## config.mk

```make
export PLATFORM = asap7
export DESIGN_NAME = mem_wb_stage_flat
export DESIGN_NICKNAME = d
export VERILOG_FILES = /design/src/rtl/mem_wb_stage_if.sv /design/src/rtl/mem_wb_stage.sv /design/src/flat_wrapper.sv
export SDC_FILE = /design/constraint.sdc
export NUM_CORES = 1
export LEC_CHECK = 0
export BUFFER_PORTS_ARGS = -buffer_cell BUFx4_ASAP7_75t_R
export CAP_MARGIN = 20
export CORE_MARGIN = 1
export CORE_UTILIZATION = 56
export CORNER = TC
export DETAILED_ROUTE_END_ITERATION = 16
export PLACE_DENSITY = 0.95
export SYNTH_ARGS = -nofsm -noshare
export SYNTH_HDL_FRONTEND = slang
export SYNTH_SLANG_ARGS = --single-unit
```

## constraint.sdc

```tcl
# times in ps, capacitances in fF
create_clock -name clk -period 1222 [get_ports clk]
set_input_delay 183.3 -clock clk [delete_from_list [all_inputs] [get_ports clk]]
set_output_delay 183.3 -clock clk [all_outputs]
set_load 1 [all_outputs]
```

## src/rtl/mem_wb_stage_if.sv

```systemverilog
// MEM -> WB pipeline bus: MEM-stage write-back candidates in, registered WB-stage view out.
// The stage connects to the slave modport; the MEM-side driver uses the master modport.
interface mem_wb_stage_if #(
    parameter int unsigned COUNT_WIDTH = 32
);
    logic                   stall;
    logic                   flush;
    logic                   in_valid;
    logic                   in_reg_write;
    logic [4:0]             in_rd;
    logic [1:0]             in_wb_sel;
    logic [2:0]             in_funct3;
    logic [31:0]            in_alu_result;
    logic [31:0]            in_mem_rdata;
    logic [31:0]            in_pc_plus4;
    logic [31:0]            in_imm;

    logic                   wb_valid;
    logic                   wb_reg_write;
    logic [4:0]             wb_rd;
    logic [1:0]             wb_sel;
    logic [31:0]            wb_alu_result;
    logic [31:0]            wb_load_data;
    logic [31:0]            wb_pc_plus4;
    logic [31:0]            wb_imm;
    logic [COUNT_WIDTH-1:0] retire_count;

    modport slave (
        input  stall, flush, in_valid, in_reg_write, in_rd, in_wb_sel, in_funct3,
               in_alu_result, in_mem_rdata, in_pc_plus4, in_imm,
        output wb_valid, wb_reg_write, wb_rd, wb_sel, wb_alu_result, wb_load_data,
               wb_pc_plus4, wb_imm, retire_count
    );

    modport master (
        output stall, flush, in_valid, in_reg_write, in_rd, in_wb_sel, in_funct3,
               in_alu_result, in_mem_rdata, in_pc_plus4, in_imm,
        input  wb_valid, wb_reg_write, wb_rd, wb_sel, wb_alu_result, wb_load_data,
               wb_pc_plus4, wb_imm, retire_count
    );
endinterface

```

## src/rtl/mem_wb_stage.sv

```systemverilog
// MEM/WB pipeline register for the RV32I core: load alignment, x0 write suppression,
// stall/flush handling and a wrapping retired-instruction counter.
module mem_wb_stage #(
    parameter int unsigned COUNT_WIDTH = 32
) (
    input  logic           clk,
    input  logic           rst,
    mem_wb_stage_if.slave  bus
);
    localparam int unsigned XLEN = 32;
    localparam int unsigned RW   = 5;
    localparam int unsigned SW   = 2;

    localparam logic [2:0] F3_LB  = 3'b000;
    localparam logic [2:0] F3_LH  = 3'b001;
    localparam logic [2:0] F3_LW  = 3'b010;
    localparam logic [2:0] F3_LBU = 3'b100;
    localparam logic [2:0] F3_LHU = 3'b101;

    logic                   valid_q,     valid_d;
    logic                   reg_write_q, reg_write_d;
    logic [RW-1:0]          rd_q,        rd_d;
    logic [SW-1:0]          sel_q,       sel_d;
    logic [XLEN-1:0]        alu_q,       alu_d;
    logic [XLEN-1:0]        load_q,      load_d;
    logic [XLEN-1:0]        pc4_q,       pc4_d;
    logic [XLEN-1:0]        imm_q,       imm_d;
    logic [COUNT_WIDTH-1:0] cnt_q,       cnt_d;

    logic [7:0]             ld_byte_c;
    logic [15:0]            ld_half_c;
    logic [XLEN-1:0]        ld_aligned_c;

    // Byte/halfword extraction by address offset; bit 0 is ignored for halfwords.
    always_comb begin
        ld_byte_c = 8'h00;
        unique case (bus.in_alu_result[1:0])
            2'd0:    ld_byte_c = bus.in_mem_rdata[7:0];
            2'd1:    ld_byte_c = bus.in_mem_rdata[15:8];
            2'd2:    ld_byte_c = bus.in_mem_rdata[23:16];
            default: ld_byte_c = bus.in_mem_rdata[31:24];
        endcase
        ld_half_c = bus.in_alu_result[1] ? bus.in_mem_rdata[31:16] : bus.in_mem_rdata[15:0];
    end

    // Width/sign handling; undefined load codes pass the raw word through.
    always_comb begin
        ld_aligned_c = bus.in_mem_rdata;
        unique case (bus.in_funct3)
            F3_LB:   ld_aligned_c = {{24{ld_byte_c[7]}}, ld_byte_c};
            F3_LH:   ld_aligned_c = {{16{ld_half_c[15]}}, ld_half_c};
            F3_LW:   ld_aligned_c = bus.in_mem_rdata;
            F3_LBU:  ld_aligned_c = {24'h000000, ld_byte_c};
            F3_LHU:  ld_aligned_c = {16'h0000, ld_half_c};
            default: ld_aligned_c = bus.in_mem_rdata;
        endcase
    end

    // Next-state: flush bubbles the control bits only, stall holds everything.
    always_comb begin
        valid_d     = valid_q;
        reg_write_d = reg_write_q;
        rd_d        = rd_q;
        sel_d       = sel_q;
        alu_d       = alu_q;
        load_d      = load_q;
        pc4_d       = pc4_q;
        imm_d       = imm_q;
        cnt_d       = cnt_q;

        if (bus.flush) begin
            valid_d     = 1'b0;
            reg_write_d = 1'b0;
        end else if (!bus.stall) begin
            valid_d     = bus.in_valid;
            reg_write_d = bus.in_valid & bus.in_reg_write & (bus.in_rd != 5'd0);
            rd_d        = bus.in_rd;
            sel_d       = bus.in_wb_sel;
            alu_d       = bus.in_alu_result;
            load_d      = ld_aligned_c;
            pc4_d       = bus.in_pc_plus4;
            imm_d       = bus.in_imm;
            if (bus.in_valid) begin
                cnt_d = cnt_q + COUNT_WIDTH'(1);
            end
        end
    end

    always_ff @(posedge clk or posedge rst) begin
        if (rst) begin
            valid_q     <= 1'b0;
            reg_write_q <= 1'b0;
            rd_q        <= '0;
            sel_q       <= '0;
            alu_q       <= '0;
            load_q      <= '0;
            pc4_q       <= '0;
            imm_q       <= '0;
            cnt_q       <= '0;
        end else begin
            valid_q     <= valid_d;
            reg_write_q <= reg_write_d;
            rd_q        <= rd_d;
            sel_q       <= sel_d;
            alu_q       <= alu_d;
            load_q      <= load_d;
            pc4_q       <= pc4_d;
            imm_q       <= imm_d;
            cnt_q       <= cnt_d;
        end
    end

    assign bus.wb_valid      = valid_q;
    assign bus.wb_reg_write  = reg_write_q;
    assign bus.wb_rd         = rd_q;
    assign bus.wb_sel        = sel_q;
    assign bus.wb_alu_result = alu_q;
    assign bus.wb_load_data  = load_q;
    assign bus.wb_pc_plus4   = pc4_q;
    assign bus.wb_imm        = imm_q;
    assign bus.retire_count  = cnt_q;
endmodule

```

## src/flat_wrapper.sv

```systemverilog
// flat-port wrapper written by rule: the top's interface ports become plain ports
module mem_wb_stage_flat 
#(
    parameter int unsigned COUNT_WIDTH = 32
)
  (clk, rst, bus_stall, bus_flush, bus_in_valid, bus_in_reg_write, bus_in_rd, bus_in_wb_sel, bus_in_funct3, bus_in_alu_result, bus_in_mem_rdata, bus_in_pc_plus4, bus_in_imm, bus_wb_valid, bus_wb_reg_write, bus_wb_rd, bus_wb_sel, bus_wb_alu_result, bus_wb_load_data, bus_wb_pc_plus4, bus_wb_imm, bus_retire_count);
  mem_wb_stage_if #(.COUNT_WIDTH(COUNT_WIDTH)) bus_i ();
  input  logic clk;
  input  logic rst;
  input wire logic [$bits(bus_i.stall)-1:0] bus_stall;
  input wire logic [$bits(bus_i.flush)-1:0] bus_flush;
  input wire logic [$bits(bus_i.in_valid)-1:0] bus_in_valid;
  input wire logic [$bits(bus_i.in_reg_write)-1:0] bus_in_reg_write;
  input wire logic [$bits(bus_i.in_rd)-1:0] bus_in_rd;
  input wire logic [$bits(bus_i.in_wb_sel)-1:0] bus_in_wb_sel;
  input wire logic [$bits(bus_i.in_funct3)-1:0] bus_in_funct3;
  input wire logic [$bits(bus_i.in_alu_result)-1:0] bus_in_alu_result;
  input wire logic [$bits(bus_i.in_mem_rdata)-1:0] bus_in_mem_rdata;
  input wire logic [$bits(bus_i.in_pc_plus4)-1:0] bus_in_pc_plus4;
  input wire logic [$bits(bus_i.in_imm)-1:0] bus_in_imm;
  output wire logic [$bits(bus_i.wb_valid)-1:0] bus_wb_valid;
  output wire logic [$bits(bus_i.wb_reg_write)-1:0] bus_wb_reg_write;
  output wire logic [$bits(bus_i.wb_rd)-1:0] bus_wb_rd;
  output wire logic [$bits(bus_i.wb_sel)-1:0] bus_wb_sel;
  output wire logic [$bits(bus_i.wb_alu_result)-1:0] bus_wb_alu_result;
  output wire logic [$bits(bus_i.wb_load_data)-1:0] bus_wb_load_data;
  output wire logic [$bits(bus_i.wb_pc_plus4)-1:0] bus_wb_pc_plus4;
  output wire logic [$bits(bus_i.wb_imm)-1:0] bus_wb_imm;
  output wire logic [$bits(bus_i.retire_count)-1:0] bus_retire_count;
  assign bus_i.stall = bus_stall;
  assign bus_i.flush = bus_flush;
  assign bus_i.in_valid = bus_in_valid;
  assign bus_i.in_reg_write = bus_in_reg_write;
  assign bus_i.in_rd = bus_in_rd;
  assign bus_i.in_wb_sel = bus_in_wb_sel;
  assign bus_i.in_funct3 = bus_in_funct3;
  assign bus_i.in_alu_result = bus_in_alu_result;
  assign bus_i.in_mem_rdata = bus_in_mem_rdata;
  assign bus_i.in_pc_plus4 = bus_in_pc_plus4;
  assign bus_i.in_imm = bus_in_imm;
  assign bus_wb_valid = bus_i.wb_valid;
  assign bus_wb_reg_write = bus_i.wb_reg_write;
  assign bus_wb_rd = bus_i.wb_rd;
  assign bus_wb_sel = bus_i.wb_sel;
  assign bus_wb_alu_result = bus_i.wb_alu_result;
  assign bus_wb_load_data = bus_i.wb_load_data;
  assign bus_wb_pc_plus4 = bus_i.wb_pc_plus4;
  assign bus_wb_imm = bus_i.wb_imm;
  assign bus_retire_count = bus_i.retire_count;
  mem_wb_stage #(.COUNT_WIDTH(COUNT_WIDTH)) u_core (.clk(clk), .rst(rst), .bus(bus_i));
endmodule
```

# Word level (Yosys, flattened, before mapping)

Cells that the tools add are included.

Bits in registers: 169
Input bits: 144
Output and inout bits: 169
Logic and storage cells: 32

$add $sub $neg: 1
Equality and inequality tests: 6
Muxes and demuxes: 7
Bitwise operators: 4
Reduce and logical (&&, ||, !) cells: 5

Operator list:

| kind                    | number |
|---|---|
| $pmux W32 S4            | 1 |
| $add A32 B1 Y32 const B | 1 |
| $pmux W8 S3             | 1 |
| $mux W16                | 1 |
| $eq A3 B3 Y1 const B    | 2 |
| $reduce_bool A5 Y1      | 1 |
| $mux W1                 | 4 |
| $eq A3 B1 Y1 const B    | 1 |
| $logic_not A3 Y1        | 1 |
| $reduce_and A3 Y1       | 1 |
| $and A1 B1 Y1           | 2 |
| $eq A2 B1 Y1 const B    | 1 |
| $eq A2 B2 Y1 const B    | 1 |
| $logic_not A2 Y1        | 1 |
| $ne A2 B1 Y1 const B    | 1 |
| $not A1 Y1              | 2 |
| $reduce_and A2 Y1       | 1 |

# Logic depth before layout (Yosys ltp)

Depth in word-level cells: 4
Gate-level depth with buffers: 7
Gate-level depth less buffers: 5

# Worst setup path before layout

Ideal clock, no wire load.

Path kind: in2reg
From: input bus_stall
To: register u_core.cnt_q[27] (netlist: u_core.bus.retire_count[27])
Library setup time: 25.5 ps
Arrival: 421.7 ps
Data required time: 1196.5 ps
Path slack: 774.9 ps
Stages on the path: 6
Path buffers: 1
Path through: BUFx3 OR2x2 OR4x1 OR5x1 OR5x1 XNOR2x1

Word-level cells in the longest chain between the ends: 2

RTL lines:

| item                               | line                | source |
|---|---|---|
| start, declared                    | flat_wrapper.sv:10  | `input wire logic [$bits(bus_i.stall)-1:0] bus_stall;` |
| $not A1 Y1 (no source line)        | n/a                 |  |
| $reduce_and A3 Y1 (no source line) | n/a                 |  |
| end signal, assigned               | mem_wb_stage.sv:109 | `cnt_q <= cnt_d;` |
| end, declared                      | mem_wb_stage.sv:28  | `logic [COUNT_WIDTH-1:0] cnt_q, cnt_d;` |

No other way between the ends.
A chain may end at the register's enable or synchronous reset.

# Worst setup path after layout

From: input bus_stall
To: register u_core.cnt_q[29] (netlist: u_core.bus.retire_count[29])

The elaborated chain is that of the path after synthesis.

==> results.md <==
- Status: completed
- Share of total power in the clock network: 0.301
- Worst Path Max Fanout: approximately 110
- Nature of the critical path endpoint: flip-flop
- Sequential share of the synthesized area: 0.533
- DR WL/cell: 2.14 µm
- Reg clk slew, reported paths: 17 ps
- First-pass DRT Iterations: 4
- Register area: 64.1 µm²
- Post-synthesis cell area: about 120 µm²
- Switching Share: 0.291
- CTS root buffer: BUFx4
- Commonest non-fill, non-tap cell in the layout: BUFx4
- Drt first-iter violations: 347
- # rows: 53
- Setup CP Type: in -> reg
- Die width: 16.6 µm
- Fmax: between 1.5 and 2 GHz
- PortBufs: 312
- DP Wirelength: 2190 µm
- Syn Inst Count: 836
- Design Area, Final: 164 µm²
- Top FF cell, synth: DFFASRHQNx1
- RSZ-0062 raised after global routing: false
- Sw Pwr: approximately 130 µW
- Final hold slack: ~58 ps
- Adder-cell share of the synthesized area: 0
- Overall global routing resource usage: 0.128
- Worst min path class: reg -> reg
- Core area: 209 µm²
- P per Cell Area: 2680 mW/mm²
- Clk_skew: between 6 and 7 ps
- Compound-Gate Fraction of Synth Area: 0.167
- P&R area growth vs syn: 36.8%
- Setup TNS: 0 ps
- Number of global-route vias before repair: 8847
- Worst Path Required: 1281 ps
- Logic pwr share: 0.296
- Post-synth ARST share: 1.00
- Post-cts sizing count: 0
- Setup crit start: bus_stall
- Post-route DRC: 0
- Synth cell types: 28
- Final worst path period need: ~520 ps
- Grt ovf: 0
- Slew HR: 0.108
- Via density: 6.82
- Sequential cell fraction of total power: 0.403
- Diode count: 0
- Register bit count reported by yosys: 169
- H-Tree Depth: 4
- Clock Tree Buf Depth: 2
- Die area: roughly 280 µm²
- GPL Wtd Cong: 0.555
- Setup bufs post-CTS: 0
- Slew at the pin with the worst max-slew slack: between 200 and 300 ps
- Int Power: 312 µW
- CTS Sinks: about 170
- VDD IR max: 0.00124 V
- MaxCap Viol Count: 0
- Hold_buf cts: 0
- Area share of and/or/nand/nor cells after synthesis: 0.165
- Num ports: 313
- Crit path launch type: input port
- Syn_area_per_cell: 0.144 µm²
- Clk Latency, worst-skew pair: 84 ps
- TritonCTS clock tree: built
- Final core utilization: 0.788
- Xor/xnor share of the synthesized area: 0.0376
- Most frequent cells in the layout: BUFx4, INVx1, DFFASRHQNx1, TIEHIx1, OR3x1
- Global-route wire length before repair: 4590 µm
- Count of pins over their slew limit: 0
- Footprint of the multi-input gates: 44.5 µm²
- Starting Density: 0.576
- Largest family of logic cells by synthesized area: compound AO/OA/AOI/OAI gates
- # fillers: 909
- Largest net degree at the start of global routing: 122
- Final setup viols: 0
- Total wire length: 3000 µm
- Fin crit share: 0.425
- Dpl cell area: 159 µm²
- Share of cells above drive strength 1: 0.410
- YS warnings: 1
- NumNets Final: 1430
- CP arrival: 578 ps
- Hold_sp: u_core.bus.wb_load_data[12]
- Pleak: 124 nW
- Chip height: 16.6 µm
- Cts bufs inserted: 17
- Final Hold Vio Count: 0
- Vias: between 9000 and 10000
- Reg2reg start: u_core.bus.retire_count[3]
- Routed Antenna Nets: 0
## kinds of logic (layout without fill, tap and decap cells)
family	after synthesis	in the layout
DFF	169	169
other	1	169
and+or+nand+nor	221	221
xor gates and xnor gates	28	28
buffers and inverters	229	523
AOI/OAI and AO/OA	188	188
## state kept, by name (all words and copies together) (netlist names)
name / cells
u_core.bus.wb_reg_write: 1
u_core.bus.wb_alu_result: 32
u_core.bus.wb_load_data: 32
u_core.bus.wb_sel: 2
u_core.bus.wb_imm: 32
u_core.bus.wb_rd: 5
u_core.bus.wb_pc_plus4: 32
u_core.bus.wb_valid: 1
u_core.bus.retire_count: 32
## layer usage
| layer | vias up | wire, µm | GRT usage |
|---|---|---|---|
| M1 | 3432 | - | - |
| M2 | 5054 | 929 | 0.301 |
| M3 | 916 | 1390 | 0.237 |
| M4 | 173 | 510 | 0.0517 |
| M5 | 2 | 168 | 0.0484 |
| M6 | 0 | 0 | 0 |
| M7 | - | 0 | 0 |
## path summary, 6_finish.rpt
| path | endpoint | slack (ps) | depth (start not counted) |
|---|---|---|---|
| min in group asynchronous | u_core.bus.wb_pc_plus4[16] | 153 | 2 |
| worst max register to register | u_core.bus.retire_count[29] | 851 | 5 |
| worst min-delay path | u_core.bus.wb_load_data[12] | 58 | 1 |
| worst min register to register | u_core.bus.wb_load_data[12] | 58 | 1 |
| worst max-delay path | u_core.bus.retire_count[29] | 702 | 6 |
| max in group asynchronous | u_core.bus.wb_rd[1] | 856 | 3 |
## synth_stat cells (2+ instances only)
library cell / instances / area (µm²)
OR2x2: 12 / 1.05
XNOR2x2: 26 / 4.17
BUFx3: 3 / 0.262
OR4x1: 11 / 1.12
AND2x2: 19 / 1.66
BUFx2: 49 / 3.57
AOI22x1: 16 / 2.33
OA21x2: 125 / 12.8
AO21x1: 27 / 2.36
INVx1: 177 / 7.74
OR3x1: 130 / 11.4
NAND2x1: 12 / 1.05
DFFASRHQNx1: 169 / 64.1
OA211x2: 2 / 0.233
AO22x1: 9 / 1.18
NOR2x1: 10 / 0.875
AND3x1: 17 / 1.49
OAI21x1: 4 / 0.467
OR5x1: 8 / 0.933
XNOR2x1: 2 / 0.350
## area by class of cell
class | instances | area share
timing repair buffer | 315 | 0.198
multi-input combinational | 437 | 0.270
clock buffer | 22 | 0.0246
clock inverter | 9 | 0.00612
tap | 106 | 0.0188
tie | 169 | 0.0450
inverter | 177 | 0.0474
sequential | 169 | 0.390
## power groups by stage
stage          clock (mW)  combinational, mW  sequential (mW)
2_1_floorplan           0             0.0706            0.180
3_3_place_gp            0              0.128            0.180
3_5_place_dp            0              0.129            0.180
4_1_cts             0.134              0.130            0.177
5_1_grt             0.139              0.136            0.178
6_report            0.133              0.130            0.177
## worst max-delay path: stages
cell	delay [ps]
BUFx4	51
OR2x2	103
OR4x1	80
OR4x1	59
OR5x1	53
XNOR2x2	31
## metrics by stage
step | setup slack (ps) | power, mW | instances
detailed placement | 589 | 0.309 | 1372
global route | 690 | 0.453 | 1404
floorplan | 578 | 0.250 | 1004
finish | 702 | 0.440 | 1404
global placement | 600 | 0.307 | 1372
CTS | 681 | 0.440 | 1403
Power figures use the tool's default switching activity.
